The PDK used here is IHP SG13G2 with a modified .lib file: the timing, capacitance and power values were changed, while the .lef, .gds and wire RC files are unchanged. All results below are for the modified .lib, and differ from what the original PDK gives.

[config.mk]
export PLATFORM = ihp-sg13g2
export DESIGN_NAME = npu_tile_scheduler
export DESIGN_NICKNAME = d
export VERILOG_FILES = /design/src/rtl/npu_tile_scheduler.sv
export SDC_FILE = /design/constraint.sdc
export NUM_CORES = 1
export LEC_CHECK = 0
export BUFFER_PORTS_ARGS = -buffer_cell sg13g2_buf_4
export CAP_MARGIN = 20
export CORE_MARGIN = 24
export CORE_UTILIZATION = 55
export CTS_CLUSTER_DIAMETER = 40
export DETAILED_ROUTE_END_ITERATION = 12
export LIB_FILES = /design/modified/sg13g2_stdcell_typ_1p20V_25C.lib
export PLACE_DENSITY = 0.87
export SLEW_MARGIN = 20
export SYNTH_ARGS = -nofsm -noshare
export SYNTH_HDL_FRONTEND = slang
export SYNTH_SLANG_ARGS = --single-unit
export TNS_END_PERCENT = 100
[constraint.sdc]
create_clock -name clk -period 1.1 [get_ports clk]
set_input_delay 0.22 -clock clk [delete_from_list [all_inputs] [get_ports clk]]
set_output_delay 0.22 -clock clk [all_outputs]
set_load 0.05 [all_outputs]
[src/rtl/npu_tile_scheduler.sv]
// Tile scheduler: buffers host commands in a small FIFO and walks each command's tile range row-major,
// issuing one tile-processor start per tile. Optional WAIT watchdog enabled by defining NPU_SCHED_TIMEOUT_EN.
module npu_tile_scheduler #(
   parameter int QDEPTH = 4,
   parameter int CNT_W  = 7
) (
   input  logic             clk,
   input  logic             rst,
   input  logic             cmd_valid,
   output logic             cmd_ready,
   input  logic [2:0]       cmd_op,
   input  logic [2:0]       cmd_i0,
   input  logic [2:0]       cmd_i1,
   input  logic [2:0]       cmd_j0,
   input  logic [2:0]       cmd_j1,
   output logic             tp_start,
   output logic [2:0]       tp_tile_i,
   output logic [2:0]       tp_tile_j,
   output logic [2:0]       tp_op_code,
   input  logic             tp_done,
   output logic             busy,
   output logic             cmd_done,
   output logic             cmd_err,
   output logic [CNT_W-1:0] tiles_done
);
   localparam int AW = $clog2(QDEPTH);
   localparam logic [AW:0] FULL_CNT = (AW+1)'(QDEPTH);

   typedef enum logic [2:0] {IDLE, CHECK, ISSUE, WAIT, NEXT} state_t;
   typedef struct packed {
      logic [2:0] op;
      logic [2:0] i0;
      logic [2:0] i1;
      logic [2:0] j0;
      logic [2:0] j1;
   } cmd_t;

   cmd_t             fifoMem [QDEPTH];
   logic [AW-1:0]    wrPtr_q, rdPtr_q;
   logic [AW:0]      count_q;
   logic             readyEn_q;
   logic             tpDone_q;
   state_t           state_q;
   cmd_t             work_q;
   logic [2:0]       curI_q, curJ_q, opCode_q;
   logic             start_q, done_q, err_q;
   logic [CNT_W-1:0] tiles_q;
`ifdef NPU_SCHED_TIMEOUT_EN
   logic [15:0]      wdog_q;
`endif

   logic push, pop, empty, full, doneEdge;
   cmd_t cmdIn;

   assign cmdIn    = '{op: cmd_op, i0: cmd_i0, i1: cmd_i1, j0: cmd_j0, j1: cmd_j1};
   assign empty    = (count_q == '0);
   assign full     = (count_q == FULL_CNT);
   assign push     = cmd_valid && cmd_ready;
   assign pop      = (state_q == IDLE) && !empty;
   assign doneEdge = tp_done && !tpDone_q;

   // readyEn_q keeps cmd_ready low while reset is asserted.
   assign cmd_ready  = readyEn_q && !full;
   assign busy       = (state_q != IDLE) || !empty;
   assign tp_start   = start_q;
   assign tp_tile_i  = curI_q;
   assign tp_tile_j  = curJ_q;
   assign tp_op_code = opCode_q;
   assign cmd_done   = done_q;
   assign cmd_err    = err_q;
   assign tiles_done = tiles_q;

   always_ff @(posedge clk) begin
      if (push) fifoMem[wrPtr_q] <= cmdIn;
   end

   always_ff @(posedge clk or posedge rst) begin
      if (rst) begin
         wrPtr_q   <= '0;
         rdPtr_q   <= '0;
         count_q   <= '0;
         readyEn_q <= 1'b0;
         tpDone_q  <= 1'b0;
      end else begin
         readyEn_q <= 1'b1;
         tpDone_q  <= tp_done;
         if (push) wrPtr_q <= wrPtr_q + 1'b1;
         if (pop)  rdPtr_q <= rdPtr_q + 1'b1;
         case ({push, pop})
            2'b10:   count_q <= count_q + 1'b1;
            2'b01:   count_q <= count_q - 1'b1;
            default: ;
         endcase
      end
   end

   // Outputs are loaded on entry to ISSUE so tp_start is high during the ISSUE cycle itself.
   always_ff @(posedge clk or posedge rst) begin
      if (rst) begin
         state_q  <= IDLE;
         work_q   <= '0;
         curI_q   <= '0;
         curJ_q   <= '0;
         opCode_q <= '0;
         start_q  <= 1'b0;
         done_q   <= 1'b0;
         err_q    <= 1'b0;
         tiles_q  <= '0;
`ifdef NPU_SCHED_TIMEOUT_EN
         wdog_q   <= '0;
`endif
      end else begin
         start_q <= 1'b0;
         done_q  <= 1'b0;
         err_q   <= 1'b0;
         case (state_q)
            IDLE: begin
               if (pop) begin
                  work_q  <= fifoMem[rdPtr_q];
                  state_q <= CHECK;
               end
            end
            CHECK: begin
               if (work_q.op > 3'd4 || work_q.i0 > work_q.i1 || work_q.j0 > work_q.j1) begin
                  err_q   <= 1'b1;
                  state_q <= IDLE;
               end else begin
                  curI_q   <= work_q.i0;
                  curJ_q   <= work_q.j0;
                  opCode_q <= work_q.op;
                  start_q  <= 1'b1;
                  state_q  <= ISSUE;
               end
            end
            ISSUE: begin
`ifdef NPU_SCHED_TIMEOUT_EN
               wdog_q  <= '0;
`endif
               state_q <= WAIT;
            end
            WAIT: begin
               if (doneEdge) begin
                  tiles_q <= tiles_q + 1'b1;
                  state_q <= NEXT;
               end
`ifdef NPU_SCHED_TIMEOUT_EN
               else if (wdog_q == 16'hFFFF) begin
                  err_q   <= 1'b1;
                  state_q <= IDLE;
               end else begin
                  wdog_q <= wdog_q + 16'd1;
               end
`endif
            end
            NEXT: begin
               if (curJ_q < work_q.j1) begin
                  curJ_q  <= curJ_q + 1'b1;
                  start_q <= 1'b1;
                  state_q <= ISSUE;
               end else if (curI_q < work_q.i1) begin
                  curI_q  <= curI_q + 1'b1;
                  curJ_q  <= work_q.j0;
                  start_q <= 1'b1;
                  state_q <= ISSUE;
               end else begin
                  done_q  <= 1'b1;
                  state_q <= IDLE;
               end
            end
            default: state_q <= IDLE;
         endcase
      end
   end
endmodule

[ihp-sg13g2_excerpts/config.mk]
# Excerpt of ihp-sg13g2/config.mk
# A value set with ?= is a default, which the design's own settings replace.
export DONT_USE_CELLS += \
sg13g2_lgcp_1 \
sg13g2_sighold \
sg13g2_slgcp_1 \
sg13g2_dfrbp_2
export CORE_MARGIN ?= 17.5
export PLACE_DENSITY ?= 0.65
export MIN_ROUTING_LAYER    ?= Metal2
export MAX_ROUTING_LAYER    ?= Metal5
[ihp-sg13g2_excerpts/tech.lef]
# Excerpt of ihp-sg13g2/lef/sg13g2_tech.lef
LAYER Metal2
  TYPE ROUTING ;
  DIRECTION VERTICAL ;
  PITCH 0.48 ;
  WIDTH 0.20 ;
END Metal2
LAYER Metal3
  TYPE ROUTING ;
  DIRECTION HORIZONTAL ;
  PITCH 0.42 ;
  WIDTH 0.20 ;
END Metal3
LAYER Metal4
  TYPE ROUTING ;
  DIRECTION VERTICAL ;
  PITCH 0.48 ;
  WIDTH 0.20 ;
END Metal4
LAYER Metal5
  TYPE ROUTING ;
  DIRECTION HORIZONTAL ;
  PITCH 0.42 ;
  WIDTH 0.20 ;
END Metal5
# Excerpt of ihp-sg13g2/lef/sg13g2_stdcell.lef
SITE CoreSite
  CLASS CORE ;
  SIZE 0.48 BY 3.78 ;
END CoreSite
[ihp-sg13g2_excerpts/setRC.tcl]
# Excerpt of ihp-sg13g2/setRC.tcl
# Resistance in kohm and capacitance in pF, per um of wire. Final timing uses extracted values instead.
set_layer_rc -layer Metal2 -resistance 2.53519E-03 -capacitance 1.69121E-04
set_layer_rc -layer Metal3 -resistance 1.54329E-03 -capacitance 1.82832E-04
set_layer_rc -layer Metal4 -resistance 6.31424E-04 -capacitance 1.66454E-04
set_layer_rc -layer Metal5 -resistance 6.84051E-04 -capacitance 8.57431E-05
set_wire_rc -signal -resistance 2.07259E-03 -capacitance 1.73072E-04
set_wire_rc -clock -resistance 2.48603E-03 -capacitance 1.44812E-04
[ihp-sg13g2_excerpts/modified/cells.lib]
/* Modified .lib (not the original IHP SG13G2 values) */
/* An excerpt, not the whole library; the values are the modified ones that the flow read. Cells:
   for some kinds of gate, the type with the most total area after synthesis of the first run. Some
   cells of the worst setup path after synthesis of the first run are included. Delay tables are
   given for some arcs of that path, cut to the rows and columns near its slews and loads. Where
   several tables fit an arc's edges, the slowest sets its delay; tables that set no delay on this
   path are left out. The other tables are samples, cut to their first index points. Other cells,
   attributes and tables are omitted. */
/* /design/modified/sg13g2_stdcell_typ_1p20V_25C.lib (modified) */
library (sg13g2_stdcell_typ_1p20V_25C) {
  delay_model : table_lookup;
  capacitive_load_unit (1,pf);
  leakage_power_unit : "1pW";
  time_unit : "1ns";
  voltage_unit : "1V";
  nom_voltage : 1.2;
  power_lut_template (POWER_7x7ds1) {
    variable_1 : input_transition_time;
    variable_2 : total_output_net_capacitance;
  }
  lu_table_template (TIMING_DELAY_7x7ds1) {
    variable_1 : input_net_transition;
    variable_2 : total_output_net_capacitance;
  }
  power_lut_template (passive_POWER_7x1ds1) {
    variable_1 : input_transition_time;
  }
  cell (sg13g2_a21oi_1) {
    area : 9.072;
    cell_leakage_power : 59.528;
    pin (Y) {
      direction : "output";
      function : "!((A1*A2)+B1)";
      max_capacitance : 0.3;
    }
    pin (A1) {
      direction : "input";
      capacitance : 0.00262211;
    }
    pin (A2) {
      direction : "input";
      capacitance : 0.00265306;
    }
    pin (B1) {
      direction : "input";
      capacitance : 0.00250411;
    }
  }
  cell (sg13g2_a21oi_2) {
    area : 14.5152;
    pin (Y) {
      direction : "output";
      function : "!((A1*A2)+B1)";
      max_capacitance : 0.6;
      timing () {
        related_pin : "A2";
        timing_sense : negative_unate;
        timing_type : combinational;
        cell_rise (TIMING_DELAY_7x7ds1) {
          index_1 ("0.0186, 0.0966, 0.174");
          index_2 ("0.0468, 0.078");
          values ( \
            "0.161579, 0.240166", \
            "0.190405, 0.269102", \
            "0.214621, 0.294124" \
          );
        }
      }
    }
    pin (A1) {
      direction : "input";
      capacitance : 0.00505734;
    }
    pin (A2) {
      direction : "input";
      capacitance : 0.00528984;
    }
    pin (B1) {
      direction : "input";
      capacitance : 0.0049069;
    }
  }
  cell (sg13g2_and2_1) {
    area : 9.072;
    cell_leakage_power : 64.6767;
    pin (X) {
      direction : "output";
      function : "(A*B)";
      max_capacitance : 0.3;
      timing () {
        related_pin : "B";
        timing_sense : positive_unate;
        timing_type : combinational;
        cell_rise (TIMING_DELAY_7x7ds1) {
          index_1 ("0.0966, 0.174, 0.3294");
          index_2 ("0.001, 0.0234");
          values ( \
            "0.0783721, 0.131989", \
            "0.0946022, 0.149141", \
            "0.118013, 0.174496" \
          );
        }
      }
    }
    pin (A) {
      direction : "input";
      capacitance : 0.0021866;
    }
    pin (B) {
      direction : "input";
      capacitance : 0.00218106;
    }
  }
  cell (sg13g2_buf_16) {
    area : 45.36;
    cell_leakage_power : 817.38;
    pin (X) {
      direction : "output";
      function : "A";
      max_capacitance : 4.8;
    }
    pin (A) {
      direction : "input";
      capacitance : 0.0132989;
    }
  }
  cell (sg13g2_buf_4) {
    area : 14.5152;
    pin (X) {
      direction : "output";
      function : "A";
      max_capacitance : 1.2;
      timing () {
        related_pin : "A";
        timing_sense : positive_unate;
        timing_type : combinational;
        cell_fall (TIMING_DELAY_7x7ds1) {
          index_1 ("0.0186, 0.0966");
          index_2 ("0.001, 0.0936");
          values ( \
            "0.0661913, 0.134245", \
            "0.105836, 0.174958" \
          );
        }
      }
    }
    pin (A) {
      direction : "input";
      capacitance : 0.00288768;
    }
  }
  cell (sg13g2_dfrbpq_1) {
    area : 48.9888;
    cell_leakage_power : 321.625;
    pin (Q) {
      direction : "output";
      function : "IQ";
      max_capacitance : 0.3;
      timing () {
        related_pin : "CLK";
        timing_sense : non_unate;
        timing_type : rising_edge;
        cell_rise (TIMING_DELAY_7x7ds1) {
          index_1 ("0.0186, 0.0966, 0.174");
          index_2 ("0.001, 0.0234");
          values ( \
            "0.151623, 0.214909", \
            "0.188067, 0.251911", \
            "0.212965, 0.276693" \
          );
        }
      }
    }
    pin (CLK) {
      direction : "input";
      capacitance : 0.00268659;
      internal_power () {
        rise_power (passive_POWER_7x1ds1) {
          index_1 ("0.0186, 0.0966, 0.174");
          values ( \
            "0.0164597, 0.0158841, 0.0159235" \
          );
        }
      }
    }
    pin (D) {
      direction : "input";
      capacitance : 0.00137703;
    }
    pin (RESET_B) {
      direction : "input";
      capacitance : 0.00493406;
    }
    ff (IQ,IQN) {
      clear : "RESET_B'";
      clocked_on : "CLK";
      next_state : "D";
    }
  }
  cell (sg13g2_inv_1) {
    area : 5.4432;
    cell_leakage_power : 43.4722;
    pin (Y) {
      direction : "output";
      function : "!(A)";
      max_capacitance : 0.3;
      timing () {
        related_pin : "A";
        timing_sense : negative_unate;
        timing_type : combinational;
        cell_rise (TIMING_DELAY_7x7ds1) {
          index_1 ("0.0186, 0.0966, 0.174");
          index_2 ("0.001, 0.0234, 0.039");
          values ( \
            "0.0125445, 0.0517871, 0.0781636", \
            "0.0242984, 0.0777012, 0.105129", \
            "0.0301702, 0.0982283, 0.128855" \
          );
        }
      }
    }
    pin (A) {
      direction : "input";
      capacitance : 0.00220794;
    }
  }
  cell (sg13g2_mux2_1) {
    area : 18.144;
    cell_leakage_power : 199.535;
    pin (X) {
      direction : "output";
      function : "(!S*A0)+(S*A1)";
      max_capacitance : 0.3;
      timing () {
        related_pin : "S";
        timing_sense : negative_unate;
        timing_type : combinational;
        when : "(A0 * !A1)";
        cell_rise (TIMING_DELAY_7x7ds1) {
          index_1 ("0.0186, 0.0966");
          index_2 ("0.001, 0.0234");
          values ( \
            "0.131741, 0.210677", \
            "0.169704, 0.248758" \
          );
        }
      }
      internal_power () {
        related_pin : "S";
        rise_power (POWER_7x7ds1) {
          index_1 ("0.0186, 0.0966, 0.174");
          index_2 ("0.001, 0.0234");
          values ( \
            "0.0143413, 0.0149426", \
            "0.014197, 0.0147678", \
            "0.0141477, 0.0146067" \
          );
        }
      }
    }
    pin (A0) {
      direction : "input";
      capacitance : 0.00211322;
    }
    pin (A1) {
      direction : "input";
      capacitance : 0.0021923;
    }
    pin (S) {
      direction : "input";
      capacitance : 0.00383824;
    }
  }
  cell (sg13g2_nand2b_1) {
    area : 9.072;
    cell_leakage_power : 66.8814;
    pin (Y) {
      direction : "output";
      function : "!(!A_N*B)";
      max_capacitance : 0.3;
      internal_power () {
        related_pin : "B";
        rise_power (POWER_7x7ds1) {
          index_1 ("0.0186, 0.0966");
          index_2 ("0.001, 0.0234");
          values ( \
            "0.00370749, 0.00398534", \
            "0.00344495, 0.00374598" \
          );
        }
      }
    }
    pin (A_N) {
      direction : "input";
      capacitance : 0.00230945;
    }
    pin (B) {
      direction : "input";
      capacitance : 0.00311613;
    }
  }
  cell (sg13g2_nand3b_1) {
    area : 12.7008;
    pin (Y) {
      direction : "output";
      function : "!(!A_N*B*C)";
      max_capacitance : 0.3;
      timing () {
        related_pin : "C";
        timing_sense : negative_unate;
        timing_type : combinational;
        cell_fall (TIMING_DELAY_7x7ds1) {
          index_1 ("0.0186, 0.0966");
          index_2 ("0.001, 0.0234, 0.039");
          values ( \
            "0.0554159, 0.180606, 0.266364", \
            "0.078404, 0.208795, 0.295013" \
          );
        }
      }
    }
    pin (A_N) {
      direction : "input";
      capacitance : 0.00228924;
    }
    pin (B) {
      direction : "input";
      capacitance : 0.00306228;
    }
    pin (C) {
      direction : "input";
      capacitance : 0.00307954;
    }
  }
  cell (sg13g2_nor2_2) {
    area : 10.8864;
    pin (Y) {
      direction : "output";
      function : "!(A+B)";
      max_capacitance : 0.3;
      timing () {
        related_pin : "A";
        timing_sense : negative_unate;
        timing_type : combinational;
        cell_fall (TIMING_DELAY_7x7ds1) {
          index_1 ("0.0186, 0.0966");
          index_2 ("0.001, 0.0234");
          values ( \
            "0.0156056, 0.0335392", \
            "0.0322673, 0.0606976" \
          );
        }
      }
    }
    pin (A) {
      direction : "input";
      capacitance : 0.00528102;
    }
    pin (B) {
      direction : "input";
      capacitance : 0.00509993;
    }
  }
  cell (sg13g2_nor2b_1) {
    area : 9.072;
    cell_leakage_power : 63.8264;
    pin (Y) {
      direction : "output";
      function : "!(A+!B_N)";
      max_capacitance : 0.3;
    }
    pin (A) {
      direction : "input";
      capacitance : 0.00266037;
    }
    pin (B_N) {
      direction : "input";
      capacitance : 0.002062;
    }
  }
  cell (sg13g2_o21ai_1) {
    area : 9.072;
    cell_leakage_power : 97.5128;
    pin (Y) {
      direction : "output";
      function : "!((A1+A2)*B1)";
      max_capacitance : 0.3;
      timing () {
        related_pin : "A1";
        timing_sense : negative_unate;
        timing_type : combinational;
        cell_rise (TIMING_DELAY_7x7ds1) {
          index_1 ("0.0186, 0.0966, 0.174");
          index_2 ("0.001, 0.0234");
          values ( \
            "0.0715204, 0.239281", \
            "0.102023, 0.273954", \
            "0.121856, 0.303629" \
          );
        }
      }
    }
    pin (A1) {
      direction : "input";
      capacitance : 0.00266352;
    }
    pin (A2) {
      direction : "input";
      capacitance : 0.00263907;
    }
    pin (B1) {
      direction : "input";
      capacitance : 0.00253561;
    }
  }
  cell (sg13g2_tiehi) {
    area : 7.2576;
    cell_leakage_power : 28.4524;
    pin (L_HI) {
      direction : "output";
      function : "1";
    }
  }
  cell (sg13g2_xnor2_1) {
    area : 14.5152;
    cell_leakage_power : 169.447;
    pin (Y) {
      direction : "output";
      function : "!(A^B)";
      max_capacitance : 0.3;
      timing () {
        related_pin : "A";
        timing_sense : non_unate;
        timing_type : combinational;
        cell_rise (TIMING_DELAY_7x7ds1) {
          index_1 ("0.0186, 0.0966");
          index_2 ("0.001, 0.0234");
          values ( \
            "0.0505884, 0.173366", \
            "0.0762022, 0.203282" \
          );
        }
      }
    }
    pin (A) {
      direction : "input";
      capacitance : 0.00567801;
    }
    pin (B) {
      direction : "input";
      capacitance : 0.00513919;
    }
  }
}
# results with the modified .lib
# Cells and area after synthesis of the first run, for the excerpt's cell types
# synth_cell_usage
lib_cell,count,total_area_um2
dfrbpq_1,106,5192.8
mux2_1,78,1415.2
nand2b_1,18,163.3
buf_16,3,136.1
xnor2_1,8,116.1
buf_4,7,101.6
o21ai_1,11,99.8
a21oi_1,8,72.6
nor2b_1,8,72.6
inv_1,10,54.4
and2_1,4,36.3
a21oi_2,2,29.0
nand3b_1,2,25.4
nor2_2,1,10.9
tiehi,1,7.3
types not in the excerpt (17),84,1311.7
all cells,351,8845.0

# Cell delays on the worst setup path before layout of the first run
# No wires, ideal clock.
# synth_launch
path_kind,flip-flop to flip-flop
launch_clock_arrival_ns,0.0000
# synth_path_arcs
lib_cell,pins,edges,in_slew_ns,fanout,load_pF,cell_delay_ns
dfrbpq_1,CLK->Q,rise->rise,0.0000,1,0.0068,0.1593
buf_8,A->X,rise->rise,0.0382,6,0.0226,0.0783
nor2_2,A->Y,rise->fall,0.0272,2,0.0082,0.0236
a21oi_2,A2->Y,fall->rise,0.0205,3,0.0554,0.1840
and2_1,B->X,rise->rise,0.2185,1,0.0068,0.1156
buf_8,A->X,rise->rise,0.0351,7,0.0269,0.0785
nand3b_1,C->Y,rise->fall,0.0292,1,0.0028,0.0685
buf_4,A->X,fall->fall,0.0509,7,0.0359,0.1084
buf_16,A->X,fall->fall,0.0452,10,0.0372,0.0871
mux2_1,S->X,fall->rise,0.0252,1,0.0014,0.1363
# synth_path_end
arrival_time_ns,1.0394
required_time_ns,0.9847
path_slack_ns,-0.0548

# results with the modified .lib
==> results of run 1 <==
routing by layer:
layer / vias up / track usage / part of all wire
Metal4: 0 / 0 / 0.025
Metal2: 1437 / 0.170 / 0.56
Metal3: 72 / 0.0971 / 0.42
Metal1: 1614 / - / -
Metal5: - / 0 / 0
what timing repair did:
item / 4_1_cts / 5_1_grt
resized for setup: 17 / 27
hold endpoints to repair: 1 / 0
pin swaps: 0 / 16
setup buffers: 5 / 21
setup endpoints to repair: 1 / 63
hold buffers: 1 / 0
kinds of logic (layout without fill, tap and decap cells):
family	Yosys count	in the layout	synth area share
DFF	106	106	0.587
muxes	93	93	0.225
and+or+nand+nor	75	75	0.0786
buffers and inverters	33	139	0.0523
AOI/OAI and AO/OA	29	29	0.0336
xor gates and xnor gates	14	14	0.0230
other	1	61	0.000821
layout make-up:
cell class / count / share of cell area
flip-flops and latches: 106 / 0.489
multi-input cells: 211 / 0.302
repair buffers: 106 / 0.118
clock buffers: 23 / 0.0449
tie cells: 61 / 0.0415
inverters: 10 / 0.00510
placed cells by master (no fill, tap or decap):
cell,Yosys,layout
a22oi_1,4,4
and3_1,1,1
dfrbpq_2,0,11
nand2_1,14,13
nor2b_2,0,1
inv_1,10,10
nor2_2,1,1
nor4_2,1,1
dlygate4sd3_1,0,1
buf_1,3,45
and2_2,0,1
nand3b_1,2,2
nand3_1,8,8
buf_8,4,27
and2_1,4,3
xnor2_1,8,8
xor2_1,6,6
nand2b_1,18,17
dfrbpq_1,106,95
nand2_2,0,1
a21oi_1,8,6
and4_1,1,1
buf_2,6,11
nor2b_1,8,7
nor2_1,5,5
nor3_1,5,3
mux2_1,78,78
nor3_2,1,3
mux4_1,15,15
a21oi_2,2,4
o21ai_1,11,11
nand4_1,6,6
a221oi_1,1,1
tiehi,1,61
buf_4,7,45
nand2b_2,0,1
a21o_1,3,3
per-stage QoR:
stage               worst slack [ps]  instances
floorplan                      -46.4        411
finish                         -1.44        517
CTS                            -24.6        498
detailed placement              16.7        469
global placement                55.8        469
global route                    -102        517
final timing paths:
path	startpoint	end	slack, ps	cells after the start
worst min-delay path	cmd_j0[2]	fifoMem[1][5]	110	2
max in group asynchronous	rst	tp_op_code[1]	590	4
min in group asynchronous	rst	tiles_done[6]	150	2
worst max register to register	state_q[2]	tp_tile_j[1]	-1	6
worst max-delay path	state_q[2]	tp_tile_j[1]	-1	6
worst min register to register	tiles_done[6]	tiles_done[6]	270	1
sequential cells by signal, indices dropped and copies added (netlist names):
signal / count
cmd_err: 1
fifoMem: 60
tp_op_code: 3
tp_tile_j: 3
tpDone_q: 1
wrPtr_q: 2
work_q: 15
tiles_done: 7
readyEn_q: 1
tp_start: 1
count_q: 3
rdPtr_q: 2
state_q: 3
cmd_done: 1
tp_tile_i: 3
worst max-delay path: stages (launching register included):
cell and delay [ps]:
dfrbpq_2 190, buf_1 90, buf_1 90, nor3_1 190, a22oi_1 210, a21o_1 130, a22oi_1 70
power by group through the flow:
| stage | Combinational, W | Clock (W) | Sequential (W) |
|---|---|---|---|
| finish | 0.00570 | 0.00219 | 0.0123 |
| global route | 0.00606 | 0.00236 | 0.0124 |
| CTS | 0.00551 | 0.00223 | 0.0123 |
| detailed placement | 0.00531 | 0 | 0.0123 |
| global placement | 0.00520 | 0 | 0.0122 |
| floorplan | 0.00426 | 0 | 0.0123 |
==> results.md, run 1 <==
### Worst setup path
* **Worst Path Arrival** 1300 ps
* **worst-path fanout max** 7
* **Worst Setup Path Type** flop to flop
* **worst path required time** 1300 ps
* **Startpoint Class** flop
* **kind of end point of the critical path** flop

### Layout
* **footprint of the multi-input gates** 0.00322 mm^2
* **Final Core Density** 0.696
* **proportion of layout cells with a drive suffix above 1** 0.207
* **filler instances** 617
* **area added between synthesis and finish** 20.6%
* **storage element area** 0.00521 mm^2
* **Antenna diodes** 0
* **number of nets in the layout** 532
* **post-route cell area** 0.0107 mm^2

### Min path
* **class of the tightest hold or removal check** input pin to flop

### Route
* **length of the first detailed-routing pass in iterations** 4
* **post-route antenna net violation count** 0
* **Metal4 Wirelength** 368 um
* **count of unresolved DRC violations after routing** 0
* **wire length after detailed routing** 14.5 mm
* **detailed-routing wirelength on Metal2** 8.11 mm
* **wire length per cell** 28.0 um
* **iteration-0 DRC count of the detailed router** 157
* **via/cell ratio** 6.04
* **total via count in the routed design** 3123
* **Metal3 wirelength from detailed routing** 6.02 mm

### Yosys
* **cell taking the most area after synthesis** dfrbpq_1
* **top-area cell type share of the netlist area** 0.587
* **share of the yosys chip area belonging to registers** 0.587
* **synth top area cells** dfrbpq_1 59%, mux2_1 16%, mux4_1 6.5%
* **synthesized instance count** 351
* **Synth cell types** 32
* **most common cell in the synthesized netlist** dfrbpq_1
* **Post-Synthesis Mean Instance Area** 25.2 um^2
* **Yosys warning total** 1
* **#FFs+latches synth** 106
* **most instantiated flip-flop cell in the synthesis netlist** dfrbpq_1
* **top cells by instance count after synthesis** 106 x dfrbpq_1, 78 x mux2_1, 18 x nand2b_1
* **area of the mapped netlist** 0.00885 mm^2

### Clock network
* **clock latency at the later pin of the worst-skew pair** 330 ps
* **deepest level of the CTS H-tree** 4
* **CTS clk-pin slew, worst paths** 40 ps
* **TritonCTS clock tree** done
* **clock root buffer** buf_4
* **worst-case clock buffer depth** 2
* **number of buffers created by CTS** 17
* **clk sink count** 106

### Timing
* **Setup Skew** 3.93 ps
* **setup repair after global routing missed its margin** yes
* **final critical path time including I/O delays and setup** 1100 ps
* **number of max-fanout violations in the final report** 1
* **total count of hold-check failures in the final report** 0
* **final critical-path share of the clock period** 1.00
* **max-slew violation count** 0
* **Slew @ Worst Pin** 235 ps
* **Slew headroom** 0.906
* **Highest Clock Rate** 908 MHz
* **worst setup margin** -1.44 ps
* **Hold WS** 111 ps
* **Final setup violation count** 1
* **setup tns final** -1.44 ps

### Floorplan
* **initial core utilization** 0.577
* **floorplan die area** 0.0306 mm^2
* **die width** 175 um
* **tap cells** 0
* **y dimension of the die** 175 um
* **core region area** 0.0153 mm^2
* **standard-cell row count** 32
* **number of primary I/O pins** 40

### Pwr
* **part of the total power dissipated in sequential elements** 0.609
* **switching fraction of total power** 0.170
* **leakage dissipation** 209 nW
* **worst IR drop on VDD** 20600 uV
* **P_int** 0.0167 W
* **switching pwr** 0.00344 W
* **logic gate share of total power** 0.283
* **Clk pwr share** 0.109
* **total power per unit cell area** 1890 mW/mm^2
* **Design Power** 0.0202 W

### Place
* **dpl cell area** 0.00977 mm^2
* **global placement routability congestion** 0.522
* **number of port buffers** 39
* **placed wire-length estimate after detailed placement** 10.6 mm

### Global route
* **antenna violations before repair** 0
* **total global routing overflow** 0
* **first-pass GRT wire length** 22.6 mm
* **global-route usage over all layers** 0.0648
* **number of global-route vias before repair** 3294
* **pin count of the biggest net entering global routing** 17

### Run status
* **failing checks** max-fanout violations, negative setup slack
* **status** finished with violations

### Job
* **Max Cap Viol** 0

Power figures use the tool's default switching activity.
==> inputs of run 2 (changes only) <==
CORE_UTILIZATION = 30   (was 55)
HOLD_SLACK_MARGIN = 0.02   (was unset)
PLACE_DENSITY = 0.57   (was 0.87)
clock period = 1.3 ns   (was 1.1 ns; I/O delays follow)
# results with the modified .lib
==> run 2 against run 1 <==
Effect of this change: the flow finishes with violations (max-fanout violations); via count shrank 9.7%; global-route usage shrank 2.5 points; critical path type unchanged; count of clock-buffer cells in the layout unchanged; non-clock buffer count down 37; hold slack got worse by 39 ps; sequential share of layout area rose by 0.56 points; register-to-register slack better by 110 ps; first-iteration DRC count fell by 50%.
==> results.md, run 2 (synthesis results as in run 1) <==
### Route
* **post-route antenna net violation count** 0, unchanged
* **count of unresolved DRC violations after routing** 0, unchanged
* **total via count in the routed design** 2820, was 3123
* **via/cell ratio** 5.88, was 6.04
* **detailed-routing wirelength on Metal2** 7.30 mm, was 8.11 mm
* **iteration-0 DRC count of the detailed router** 79, was 157
* **Metal4 Wirelength** 42 um, was 368 um
* **Metal3 wirelength from detailed routing** 6.35 mm, was 6.02 mm
* **wire length after detailed routing** 13.7 mm, was 14.5 mm
* **wire length per cell** 28.5 um, was 28.0 um
* **length of the first detailed-routing pass in iterations** 4, unchanged

### Layout
* **final non-filler cell total** 480, was 517
* **post-route cell area** 0.0105 mm^2, was 0.0107 mm^2
* **Final Core Density** 0.369, was 0.696
* **most frequent cells in the layout** 106 x dfrbpq_1, 78 x mux2_1, 61 x tiehi, 45 x buf_4, 24 x buf_1, was 95 x dfrbpq_1, 78 x mux2_1, 61 x tiehi, 45 x buf_4, 45 x buf_1
* **most frequent standard cell in the layout excluding fill and tap cells** dfrbpq_1, unchanged
* **Antenna diodes** 0, unchanged
* **register containing the most flip-flops in the final layout** fifoMem, unchanged
* **proportion of layout cells with a drive suffix above 1** 0.152, was 0.207
* **flip-flop count of the largest register, all copies and words added** 60, unchanged
* **area added between synthesis and finish** 18.7%, was 20.6%
* **number of nets in the layout** 495, was 532

### Clock network
* **clk sink count** 106, unchanged
* **number of hold-repair buffers added at the cts stage** 0, was 1
* **number of buffers created by CTS** 17, unchanged
* **clock root buffer** buf_8, was buf_4
* **deepest level of the CTS H-tree** 4, unchanged
* **CTS resizes** 0, was 17
* **TritonCTS clock tree** done, unchanged
* **worst-case clock buffer depth** 2, unchanged
* **clock latency at the later pin of the worst-skew pair** 280 ps, was 330 ps
* **Post-CTS Setup Repair Bufs** 0, was 5
* **CTS clk-pin slew, worst paths** 30 ps, was 40 ps

### Place
* **global placement routability congestion** 0.488, was 0.522
* **dpl cell area** 0.00967 mm^2, was 0.00977 mm^2
* **count of placed standard cells including taps** 457, was 469
* **placed wire-length estimate after detailed placement** 10.7 mm, was 10.6 mm
* **number of port buffers** 39, unchanged

### Timing
* **Highest Clock Rate** 839 MHz, was 908 MHz
* **number of max-fanout violations in the final report** 1, unchanged
* **Setup Skew** 4.75 ps, was 3.93 ps
* **Final setup violation count** 0, was 1
* **total count of hold-check failures in the final report** 0, unchanged
* **Slew @ Worst Pin** 274 ps, was 235 ps
* **Slew headroom** 0.891, was 0.906
* **final critical-path share of the clock period** 0.917, was 1.00
* **max-slew violation count** 0, unchanged
* **setup repair after global routing missed its margin** no, was yes
* **setup tns final** 0 ps, was -1.44 ps
* **final critical path time including I/O delays and setup** 1190 ps, was 1100 ps

### Worst setup path
* **number of cells on the worst reg-to-reg path** 6, unchanged
* **Worst Path Arrival** 1360 ps, was 1300 ps
* **Slowest Stage Delay on Critical Path** 240 ps, was 210 ps
* **Startpoint Class** flop, unchanged
* **worst path required time** 1470 ps, was 1300 ps
* **Critical Path Stages** 6, unchanged
* **Worst Setup Path Type** flop to flop, unchanged
* **Worst path slowest cell** dfrbpq_1, was a22oi_1
* **CP cell instances** nor2_2 > a21oi_2 > and2_1 > nand3_1 > buf_1 > mux2_1, was buf_1 > buf_1 > nor3_1 > a22oi_1 > a21o_1 > a22oi_1
* **worst-path fanout max** 7, unchanged
* **kind of end point of the critical path** flop, unchanged
* **flop-to-flop setup slack** 110 ps, was -1 ps
* **Buffers & Inverters on Critical Path** 1, was 2
* **kind of cell adding the most delay to the critical path** simple AND/OR/NAND/NOR gates, was compound AO/OA/AOI/OAI gates

### Global route
* **antenna violations before repair** 0, unchanged
* **number of global-route vias before repair** 3137, was 3294
* **global-route usage over all layers** 0.0402, was 0.0648
* **pin count of the biggest net entering global routing** 17, unchanged
* **first-pass GRT wire length** 21.7 mm, was 22.6 mm
* **total global routing overflow** 0, unchanged

### Floorplan
* **die width** 220 um, was 175 um
* **y dimension of the die** 220 um, was 175 um
* **core region area** 0.0285 mm^2, was 0.0153 mm^2
* **standard-cell row count** 44, was 32
* **number of primary I/O pins** 40, unchanged
* **floorplan die area** 0.0483 mm^2, was 0.0306 mm^2
* **initial core utilization** 0.310, was 0.577
* **tap cells** 0, unchanged

### Min path
* **class of the tightest hold or removal check** input pin to flop, unchanged
* **cell depth of the worst min-delay path** 1, was 2

### Run status
* **failing checks** max-fanout violations, was max-fanout violations, negative setup slack
* **status** finished with violations, unchanged

### Pwr
* **leakage dissipation** 610 nW, was 209 nW
* **worst IR drop on VDD** 18000 uV, was 20600 uV
* **total power per unit cell area** 1680 mW/mm^2, was 1890 mW/mm^2

### Job
* **Max Cap Viol** 0, unchanged

==> run 2: layer usage <==
layer	vias to the layer above	part of all wire	track usage
Metal5	-	0	0
Metal4	0	0.0031	0
Metal3	14	0.46	0.0681
Metal2	1265	0.53	0.0954
Metal1	1541	-	-
==> run 2: area by class of cell <==
class                           count  area, um^2
Clock buffer                       23         836
Fill cell                        1739       18000
Inverter                           10        54.4
Multi-Input combinational cell    211        3180
Sequential cell                   106        5190
Tie cell                           61         443
Timing Repair Buffer               69         795
==> run 2: power by group <==
part / total, W / internal [W] / switching, W
logic: 0.00437 / 0.00300 / 0.00137
registers: 0.0103 / 0.00969 / 0.000627
clock network: 0.00293 / 0.00210 / 0.000835
==> run 2: stage by stage <==
step	total power, W	hold slack (ps)	worst slack (ps)
after floorplan	0.0140	270	145
after global placement	0.0148	259	100
after detailed placement	0.0148	268	109
after CTS	0.0178	46.3	75.6
after global routing	0.0183	40.0	1.28
final	0.0176	71.9	109
==> run 2: path summary, 6_finish.rpt <==
| check | start | end |
|---|---|---|
| worst max register to register | count_q[0] | fifoMem[2][9] |
| max in group asynchronous | rst | tiles_done[5] |
| worst max-delay path | count_q[0] | fifoMem[2][9] |
| min in group asynchronous | rst | tp_tile_i[2] |
| worst min register to register | tiles_done[3] | tiles_done[3] |
| worst min-delay path | tp_done | tpDone_q |
